$ cat config.mk
export PLATFORM = asap7
export DESIGN_NAME = spi_flash_reader
export DESIGN_NICKNAME = d
export VERILOG_FILES = /design/src/rtl/spi_flash_reader.sv
export SDC_FILE = /design/constraint.sdc
export NUM_CORES = 1
export LEC_CHECK = 0
export ABC_AREA = 1
export BUFFER_PORTS_ARGS = -buffer_cell BUFx2_ASAP7_75t_R
export CORE_MARGIN = 1
export CORE_UTILIZATION = 55
export CORNER = WC
export DETAILED_ROUTE_END_ITERATION = 12
export PLACE_DENSITY = 0.82
export SLEW_MARGIN = 20
export SYNTH_ARGS = -nofsm -noshare
export SYNTH_HDL_FRONTEND = slang
export SYNTH_SLANG_ARGS = --single-unit
$ cat constraint.sdc
# times in ps, capacitances in fF
create_clock -name clk -period 570 [get_ports clk]
set_clock_uncertainty 20 [all_clocks]
set_input_delay 57 -clock clk [delete_from_list [all_inputs] [get_ports clk]]
set_output_delay 57 -clock clk [all_outputs]
set_load 3 [all_outputs]
$ cat src/rtl/spi_flash_reader.sv
// rtl/spi_flash_reader.sv - SPI NOR word-read sequencer driving a byte-level SPI engine
//
// Turns one host word-read into: CS low, READ opcode + 24-bit address,
// four dummy-clocked data bytes, CS high, then a one-cycle ready pulse.
//
// Ports:
//   clk, resetn            clock, asynchronous active-low reset
//   valid, addr            host request (held until ready), byte address
//   ready, rdata           one-cycle response pulse, little-endian read word
//   spi_ctrl               0: cs/status register, 1: data register
//   spi_valid, spi_ready   engine request / acknowledge
//   spi_wdata, spi_wstrb   engine write data ([31:8] zero), 4'b0001 write / 4'b0000 read
//   spi_rdata              engine read data, bit31 busy, [7:0] rx byte

module spi_flash_reader #(
  parameter logic [7:0] CMD_READ  = 8'h03,
  parameter int         ADDR_BITS = 24
) (
  input  logic                 clk,
  input  logic                 resetn,
  input  logic                 valid,
  input  logic [ADDR_BITS-1:0] addr,
  output logic                 ready,
  output logic [31:0]          rdata,
  output logic                 spi_ctrl,
  output logic                 spi_valid,
  output logic [31:0]          spi_wdata,
  output logic [3:0]           spi_wstrb,
  input  logic [31:0]          spi_rdata,
  input  logic                 spi_ready
);

  typedef enum logic [2:0] {
    S_IDLE, S_CSEL, S_SEND, S_POLL, S_FETCH, S_DESEL, S_RESP
  } state_t;

  state_t                r_state, w_state_nxt;
  logic [2:0]            r_idx, w_idx_nxt;
  logic [ADDR_BITS-1:0]  r_addr, w_addr_nxt;
  logic [31:0]           r_word, w_word_nxt;
  logic                  r_ready, w_ready_nxt;
  logic [31:0]           r_rdata, w_rdata_nxt;
  logic                  r_spi_valid, w_spi_valid_nxt;
  logic                  r_spi_ctrl, w_spi_ctrl_nxt;
  logic [7:0]            r_spi_wdata, w_spi_wdata_nxt;
  logic [3:0]            r_spi_wstrb, w_spi_wstrb_nxt;

  logic [23:0]           w_addr24;
  logic [7:0]            w_send_byte;
  logic                  w_acc_ctrl;
  logic [7:0]            w_acc_wdata;
  logic [3:0]            w_acc_wstrb;
  logic                  w_unused;

  assign w_addr24  = 24'(r_addr);
  assign w_unused  = ^{spi_rdata[30:8], addr[1:0]};

  assign ready     = r_ready;
  assign rdata     = r_rdata;
  assign spi_valid = r_spi_valid;
  assign spi_ctrl  = r_spi_ctrl;
  assign spi_wdata = {24'h000000, r_spi_wdata};
  assign spi_wstrb = r_spi_wstrb;

  // Byte shifted out in SEND: opcode, address MSB first, then dummies that
  // clock the four data bytes in.
  always_comb begin
    w_send_byte = 8'h00;
    case (r_idx)
      3'd0:    w_send_byte = CMD_READ;
      3'd1:    w_send_byte = w_addr24[23:16];
      3'd2:    w_send_byte = w_addr24[15:8];
      3'd3:    w_send_byte = w_addr24[7:0];
      default: w_send_byte = 8'h00;
    endcase
  end

  // Register access each engine-facing state performs.
  always_comb begin
    w_acc_ctrl  = 1'b0;
    w_acc_wdata = 8'h00;
    w_acc_wstrb = 4'b0000;
    case (r_state)
      S_CSEL:  begin w_acc_ctrl = 1'b0; w_acc_wdata = 8'h01;       w_acc_wstrb = 4'b0001; end
      S_SEND:  begin w_acc_ctrl = 1'b1; w_acc_wdata = w_send_byte; w_acc_wstrb = 4'b0001; end
      S_POLL:  begin w_acc_ctrl = 1'b0; w_acc_wdata = 8'h00;       w_acc_wstrb = 4'b0000; end
      S_FETCH: begin w_acc_ctrl = 1'b1; w_acc_wdata = 8'h00;       w_acc_wstrb = 4'b0000; end
      S_DESEL: begin w_acc_ctrl = 1'b0; w_acc_wdata = 8'h00;       w_acc_wstrb = 4'b0001; end
      default: ;
    endcase
  end

  always_comb begin
    w_state_nxt     = r_state;
    w_idx_nxt       = r_idx;
    w_addr_nxt      = r_addr;
    w_word_nxt      = r_word;
    w_ready_nxt     = 1'b0;
    w_rdata_nxt     = r_rdata;
    w_spi_valid_nxt = r_spi_valid;
    w_spi_ctrl_nxt  = r_spi_ctrl;
    w_spi_wdata_nxt = r_spi_wdata;
    w_spi_wstrb_nxt = r_spi_wstrb;

    case (r_state)
      S_IDLE: begin
        if (valid) begin
          w_addr_nxt  = {addr[ADDR_BITS-1:2], 2'b00};
          w_idx_nxt   = 3'd0;
          w_state_nxt = S_CSEL;
        end
      end
      S_RESP: begin
        w_state_nxt = S_IDLE;
      end
      default: begin
        if (!r_spi_valid) begin
          // Entering or re-polling: spi_valid was low for at least the
          // previous cycle, so raising it here guarantees the idle gap.
          w_spi_valid_nxt = 1'b1;
          w_spi_ctrl_nxt  = w_acc_ctrl;
          w_spi_wdata_nxt = w_acc_wdata;
          w_spi_wstrb_nxt = w_acc_wstrb;
        end else if (spi_ready) begin
          w_spi_valid_nxt = 1'b0;
          case (r_state)
            S_CSEL: w_state_nxt = S_SEND;
            S_SEND: w_state_nxt = S_POLL;
            S_POLL: begin
              // Busy: stay in POLL; the access is re-issued after the gap.
              if (!spi_rdata[31]) begin
                if (r_idx < 3'd4) begin
                  w_idx_nxt   = r_idx + 3'd1;
                  w_state_nxt = S_SEND;
                end else begin
                  w_state_nxt = S_FETCH;
                end
              end
            end
            S_FETCH: begin
              w_word_nxt[8*r_idx[1:0] +: 8] = spi_rdata[7:0];
              if (r_idx == 3'd7) begin
                w_state_nxt = S_DESEL;
              end else begin
                w_idx_nxt   = r_idx + 3'd1;
                w_state_nxt = S_SEND;
              end
            end
            S_DESEL: begin
              w_ready_nxt = 1'b1;
              w_rdata_nxt = r_word;
              w_state_nxt = S_RESP;
            end
            default: ;
          endcase
        end
      end
    endcase
  end

  always_ff @(posedge clk or negedge resetn) begin
    if (!resetn) begin
      r_state     <= S_IDLE;
      r_idx       <= 3'd0;
      r_addr      <= '0;
      r_word      <= 32'h0;
      r_ready     <= 1'b0;
      r_rdata     <= 32'h0;
      r_spi_valid <= 1'b0;
      r_spi_ctrl  <= 1'b0;
      r_spi_wdata <= 8'h00;
      r_spi_wstrb <= 4'b0000;
    end else begin
      r_state     <= w_state_nxt;
      r_idx       <= w_idx_nxt;
      r_addr      <= w_addr_nxt;
      r_word      <= w_word_nxt;
      r_ready     <= w_ready_nxt;
      r_rdata     <= w_rdata_nxt;
      r_spi_valid <= w_spi_valid_nxt;
      r_spi_ctrl  <= w_spi_ctrl_nxt;
      r_spi_wdata <= w_spi_wdata_nxt;
      r_spi_wstrb <= w_spi_wstrb_nxt;
    end
  end

endmodule

==> flow_summary.rst, run 1 <==
.. list-table::
   :header-rows: 1

   * - Metric
     - Value
   * - Final HPWL DP
     - 946 um
   * - Post-Synthesis Mean Instance Area
     - 0.149 um2
   * - Vias in the first global route
     - 4621
   * - Maximum Capacitance Violations
     - 0
   * - Cells after synthesis
     - about 500
   * - Data arrival at the endpoint of the critical path
     - between 500 and 600 ps
   * - Synthesis-stage register bit count
     - 104
   * - Share of the cycle needed by the critical path after routing
     - 85.5%
   * - Largest net degree at the start of global routing
     - 53
   * - Layout filler cell count
     - 650
   * - Worst slack at placement
     - 89.2 ps
   * - Global Route M2 Usage
     - approximately a fifth
   * - Slew margin rel.
     - 50.3%
   * - Leak pwr
     - between 800 and 900 nW
   * - Critical Path Source Type
     - flop
   * - Synthesized-area fraction occupied by xor and xnor cells
     - 0%
   * - Capture instance of the worst register-to-register path
     - r_word[9]
   * - FF-to-FF path depth
     - 6
   * - Worst-case register-to-register setup slack
     - 83 ps
   * - Clock buffers created by TritonCTS
     - 9
   * - First-pass GRT wire length
     - 2.19 mm
   * - Die Wd
     - 13.7 um
   * - Worst-path maximum fanout
     - 16
   * - Number of unique standard cell types used by synthesis
     - 27
   * - Seq/Total Area, Yosys
     - 52.4%
   * - Endpoint kind of the worst setup timing path
     - flop
   * - H-tree depth
     - 3
   * - YS warnings
     - 1
   * - Hold Path Sink
     - spi_valid
   * - First-pass iteration count of the detailed router
     - 3
   * - Share of synthesized cell area in full adder, half adder and majority cells
     - 0%
   * - Run status
     - complete, no violations
   * - Number of max-slew violations in the final report
     - 0
   * - Unrepaired setup endpoints after global routing
     - false
   * - Row count
     - 43
   * - Mean routed wirelength per cell
     - 1.61 um
   * - Path type of the worst setup path
     - flop to flop
   * - Clock Pin Slew Worst Setup and Hold Paths
     - around 40 ps
   * - Number of DRC violations after detailed-routing iteration 0
     - 149
   * - Post-detailed-route count of antenna-violating nets
     - 0
   * - Area of the die
     - 188 um2
   * - Antenna diode instance count
     - 0
   * - Quantity of I/O buffers inserted on ports
     - 78
   * - Maximum VDD drop
     - 3670 uV
   * - Leading cell type in the layout, fill and taps excluded
     - BUFx2
   * - Final Hold Viols
     - 0
   * - Setup slack after layout
     - 82.8 ps
   * - Total core area
     - 135 um2
   * - Overall via count from detail_route
     - ~5000
   * - Maximum number of buffers from clock root to sink
     - 2
   * - Power after layout
     - 753 uW
   * - Class of the worst hold path
     - primary input to flop
   * - Top Usage Layer GRT
     - M2
   * - Actual transition at the worst max-transition pin
     - 159 ps
   * - Number of clock sinks seen by CTS
     - 104
   * - Post-synthesis compound-gate area fraction
     - between 10% and 20%
   * - Fraction of layout cells with a size suffix above 1
     - 35.3%
   * - Final weighted congestion of routability-driven global placement
     - 0.514
   * - Sum of routed wire length over all layers
     - 1.34 mm
   * - M4 Usage GRT
     - 2.87%
   * - Die outline height
     - 13.7 um
   * - Largest family of logic cells by synthesized area
     - simple AND/OR/NAND/NOR gates
   * - Footprint of the multi-input gates
     - between 20 and 30 um2
   * - Growth of design area from synthesis to finish
     - 21.7%
   * - Remaining global-route overflow
     - 0
   * - Commonest cells after routing, fill and taps aside
     - BUFx2 (143), DFFASRHQNx1 (104), TIEHIx1 (104)
   * - Post-layout minimum cycle time
     - 487 ps
   * - Synthesized-area fraction occupied by and/or/nand/nor cells
     - 21.0%
   * - Number of top-level design ports
     - between 100 and 150
   * - Sum Neg Setup Slack
     - 0 ps
   * - Area of the mapped netlist
     - 75.2 um2
   * - Number of cells on the worst hold path
     - 5
   * - Clock Latency Late Sink
     - 97 ps
   * - M3 usage
     - a little under a fifth
   * - Data required time of the worst path
     - 620 ps
   * - Cell at the root of the clock tree
     - BUFx4
   * - PwrDens
     - 8220 nW/um2
   * - Overall track demand over capacity in global routing
     - between 8 and 9%
   * - Maximum clock rate
     - 2050 MHz
   * - Worst hold path startpoint
     - spi_ready
   * - Per-cell via count in the routed design
     - 6.01
   * - Worst r2r src
     - r_state[1]
   * - Total Nets Final
     - around 810
   * - Starting density of the core
     - 55.5%
   * - Final routed DRC violation total
     - 0
   * - Setup violation total in the final timing report
     - 0
   * - Total area of sequential cells
     - 39.4 um2
   * - Clock tree from TritonCTS
     - built
## kinds of logic after synthesis
group | after synthesis
buffers and inverters | 112
AO/OA/AOI/OAI | 118
AND/OR/NAND/NOR | 169
other | 2
flip-flops | 104
## routing by layer
layer,routed length [um],up-vias
M3,682,349
M6,0,0
M2,468,2685
M4,142,67
M1,-,1911
M7,0,-
M5,46,0
## synthesized netlist by cell type
master         n  share of area, %
AOI22x1        3              0.58
NAND2x1       72               8.4
INVx1         59               3.4
TIELOx1        1             0.058
AND2x4         1              0.19
INVx2          3              0.23
NOR2x2         6               1.2
TIEHIx1        1             0.058
BUFx12f        4               1.4
NOR2x1        44               5.1
INVx3          3              0.29
BUFx3          3              0.35
OA21x2        53               7.2
BUFx6f         5              0.97
AOI21x1        3              0.47
BUFx2         35               3.4
AO21x2        26               3.5
DFFASRHQNx1  104                52
AND2x2         5              0.58
OA211x2        2              0.31
NAND3x1        4              0.85
AND3x1         9               1.0
AO21x1        12               1.4
NOR3x1         1              0.21
OAI21x1       19               2.9
OR3x1         23               2.7
NAND2x2        4              0.78
## area by class of cell
type                    instances  area share (%)
flip-flops and latches        104            43.1
repair buffers                147            12.1
tie cells                     131            6.26
well taps                      86            2.74
inverters                      65            3.25
clock buffers                  13            1.75
multi-input cells             287            30.7
clock inverters                 1           0.112
## through the flow
stage / cell area, um2 / utilization, % / cells / hold slack [ps]
2_1_floorplan: 80.9 / - / 634 / 8.75
6_report: 91.5 / 67.6 / 834 / 12.5
3_3_place_gp: 85.1 / 62.9 / 757 / 62.4
4_1_cts: 90.9 / 67.1 / 825 / 1.63
5_1_grt: 91.5 / 67.6 / 834 / 8.14
3_5_place_dp: 85.1 / 62.9 / 757 / 62.7
## worst max path at each step
stage,from,endpoint,slack (ps),depth (start not counted)
finish,r_state[1],r_word[9],83,6
global route,r_state[1],r_word[12],62,6
CTS,r_state[1],r_word[9],82,6
detailed placement,r_state[1],r_word[9],89,6
global placement,r_state[1],r_word[12],96,6
floorplan,r_state[0],r_word[14],137,7
## sequential cells by signal, indices dropped and copies added (netlist names)
signal,flops
spi_ctrl,1
r_word,32
r_addr,22
r_spi_wdata,8
r_idx,3
spi_wstrb,1
r_state,3
rdata,32
ready,1
spi_valid,1
## repair_timing
item                                   CTS  global route
setup endpoints to repair                0             0
endpoints found under the hold margin  103            16
hold buffers                            54             9
setup buffers                            0             0
## worst max-delay path, cell delays in order (launching register included)
cell	delay [ps]
DFFASRHQNx1	157
NAND2x2	62
NOR2x2	39
NAND2x2	54
NOR2x2	65
NOR2x1	28
AO21x2	31
## where the power goes
group	switching [mW]	internal (mW)
registers	0.0463	0.267
logic	0.189	0.156
clock network	0.0517	0.0418
total	0.287	0.464
(Power assumes the default switching activity.)
==> run 2: changes to the inputs <==
==> constraint.sdc (replaced) <==
# times in ps, capacitances in fF
create_clock -name clk -period 570 [get_ports clk]
set_clock_uncertainty 20 [all_clocks]
set_input_delay 28.5 -clock clk [delete_from_list [all_inputs] [get_ports clk]]
set_output_delay 28.5 -clock clk [all_outputs]
set_load 3 [all_outputs]
==> flow_summary.rst, run 2 (synthesized netlist as in run 1, its figures left out) <==
.. list-table::
   :header-rows: 1

   * - Metric
     - Value
   * - Data arrival at the endpoint of the critical path
     - 557 ps (+20 ps)
   * - Maximum VDD drop
     - 3810 uV (+3.9%)
   * - Power after layout
     - 785 uW (+4.4%)
   * - First-pass GRT wire length
     - 2.39 mm (+8.8%)
   * - Post-CTS Repair Setup Buffers
     - 0 (unchanged)
   * - Endpoint kind of the worst setup timing path
     - flop
   * - Largest net degree at the start of global routing
     - 60 (+13%)
   * - Actual transition at the worst max-transition pin
     - 155 ps (-4.09 ps)
   * - Class of the worst hold path
     - primary input to flop
   * - Final routed DRC violation total
     - 0 (unchanged)
   * - Capture instance of the worst register-to-register path
     - r_word[4]
   * - Remaining global-route overflow
     - 0 (unchanged)
   * - Overall via count from detail_route
     - 5253 (+4.8%)
   * - Fraction of layout cells with a size suffix above 1
     - 38.7% (+3.4 points)
   * - Setup violation total in the final timing report
     - 0 (unchanged)
   * - Total Nets Final
     - 845 (+5.0%)
   * - Endpoint of the most critical setup path
     - r_word[4]
   * - H-tree depth
     - 3 (unchanged)
   * - Mean routed wirelength per cell
     - 1.63 um (+1.5%)
   * - Number of placed instances, taps included
     - 759 (+0.26%)
   * - Clock Latency Late Sink
     - 98 ps (about the same)
   * - Sum of routed wire length over all layers
     - 1.43 mm (+6.6%)
   * - Number of max-slew violations in the final report
     - 0 (unchanged)
   * - Leading cell type in the layout, fill and taps excluded
     - BUFx2
   * - Worst-path maximum fanout
     - 16 (unchanged)
   * - Clock buffers created by TritonCTS
     - 9 (unchanged)
   * - Data required time of the worst path
     - 620 ps (about the same)
   * - Sum of routed wire segments on M2
     - 487 um (+4.1%)
   * - Starting density of the core
     - 55.5% (unchanged)
   * - Worst r2r src
     - r_state[1]
   * - Number of clock sinks seen by CTS
     - 104 (unchanged)
   * - Routed length on M3
     - 756 um (+11%)
   * - Setup slack after layout
     - 62.9 ps (-19.9 ps)
   * - Leak pwr
     - 872 nW (+5.6%)
   * - Cell at the root of the clock tree
     - BUFx4
   * - First-pass iteration count of the detailed router
     - 3 (unchanged)
   * - Highest metal layer used by the detailed router
     - M5
   * - Path type of the worst setup path
     - flop to flop
   * - Number of DRC violations after detailed-routing iteration 0
     - 100 (-33%)
   * - Total core area
     - 135 um2 (unchanged)
   * - Die Wd
     - 13.7 um (unchanged)
   * - Post-layout minimum cycle time
     - 507 ps (+19.9 ps)
   * - Worst-case register-to-register setup slack
     - 63 ps (-20 ps)
   * - Number of top-level design ports
     - 131 (unchanged)
   * - PwrDens
     - 8300 nW/um2 (+0.95%)
   * - Post-detailed-route count of antenna-violating nets
     - 0 (unchanged)
   * - Area of the die
     - 188 um2 (unchanged)
   * - Clock Pin Slew Worst Setup and Hold Paths
     - 42 ps (+2 ps)
   * - Maximum number of buffers from clock root to sink
     - 2 (unchanged)
   * - Unrepaired setup endpoints after global routing
     - false
   * - Growth of design area from synthesis to finish
     - 25.8%
   * - Die outline height
     - 13.7 um (unchanged)
   * - Startpoint of the most critical setup path
     - r_state[1]
   * - Slew margin rel.
     - 51.5% (+1.3 points)
   * - Final HPWL DP
     - 964 um (+1.9%)
   * - Sum Neg Setup Slack
     - 0 ps (unchanged)
   * - FF-to-FF path depth
     - 7 (+1)
   * - DP Area
     - 85.3 um2 (+0.17%)
   * - Hold buffer count at cts
     - 95 (+76%)
   * - Share of the cycle needed by the critical path after routing
     - 89.0% (+3.5 points)
   * - Antenna diode instance count
     - 0 (unchanged)
   * - Number of non-filler instances in the completed layout
     - 876 (+5.0%)
   * - Critical Path Source Type
     - flop
   * - Per-cell via count in the routed design
     - 6.00 (-0.22%)
   * - M4 Routed Length
     - 132 um (-7.0%)
   * - Vias in the first global route
     - 5033 (+8.9%)
   * - Worst slack at placement
     - 80.9 ps (-8.28 ps)
   * - Quantity of I/O buffers inserted on ports
     - 78 (unchanged)
   * - Final weighted congestion of routability-driven global placement
     - 0.518 (+0.78%)
   * - Clock tree from TritonCTS
     - built
   * - Run status
     - complete, no violations
   * - Overall track demand over capacity in global routing
     - 9.74% (+0.79 points)
   * - Maximum Capacitance Violations
     - 0 (unchanged)
   * - Final Util
     - 69.9% (+2.3 points)
   * - Hold WS
     - 5.53 ps (-6.96 ps)
   * - Layout filler cell count
     - 654 (+0.62%)
   * - Maximum clock rate
     - 1970 MHz (-3.9%)
   * - Post-route cell area
     - 94.6 um2 (+3.4%)
   * - Row count
     - 43 (unchanged)
   * - Final Hold Viols
     - 0 (unchanged)
   * - Commonest cells after routing, fill and taps aside
     - BUFx2 (181), DFFASRHQNx1 (104), TIEHIx1 (104)
run 2: worst min-delay path by stage:
| stage | startpoint | endpoint | depth (start not counted) |
|---|---|---|---|
| 2_1_floorplan | resetn | r_addr[10] | 0 |
| 3_3_place_gp | addr[6] | r_addr[6] | 2 |
| 3_5_place_dp | addr[6] | r_addr[6] | 2 |
| 4_1_cts | spi_rdata[7] | r_word[31] | 4 |
| 5_1_grt | spi_rdata[1] | r_word[1] | 4 |
| 6_report | spi_rdata[1] | r_word[1] | 4 |
run 2: area by class of cell:
cell class | instances | area, um2 | area share [%]
flip-flops and latches | 104 | 39.4 | 41.7
multi-input cells | 287 | 28.1 | 29.7
repair buffers | 187 | 14.0 | 14.8
tie cells | 131 | 5.73 | 6.06
inverters | 65 | 2.97 | 3.14
well taps | 86 | 2.51 | 2.65
clock buffers | 13 | 1.60 | 1.70
clock inverters | 3 | 0.248 | 0.262
run 2: critical path, cell delays in order, from the launching register on:
cell	delay, ps
DFFASRHQNx1	156
NAND2x2	61
NOR2x2	38
NAND2x2	54
NOR2x2	64
NOR2x1	26
AO21x1	29
BUFx2	27
run 2: routing by layer:
layer / track usage [%] / vias to the layer above
M2: 21.2 / 2854
M1: - / 1993
M3: 20.6 / 336
M6: 0 / 0
M4: 2.50 / 70
M5: 3.37 / 0
M7: 0 / -
run 2: where the power goes:
group	switching, mW	internal, mW
clock	0.0539	0.0429
sequential	0.0469	0.267
combinational	0.198	0.176
total	0.299	0.486
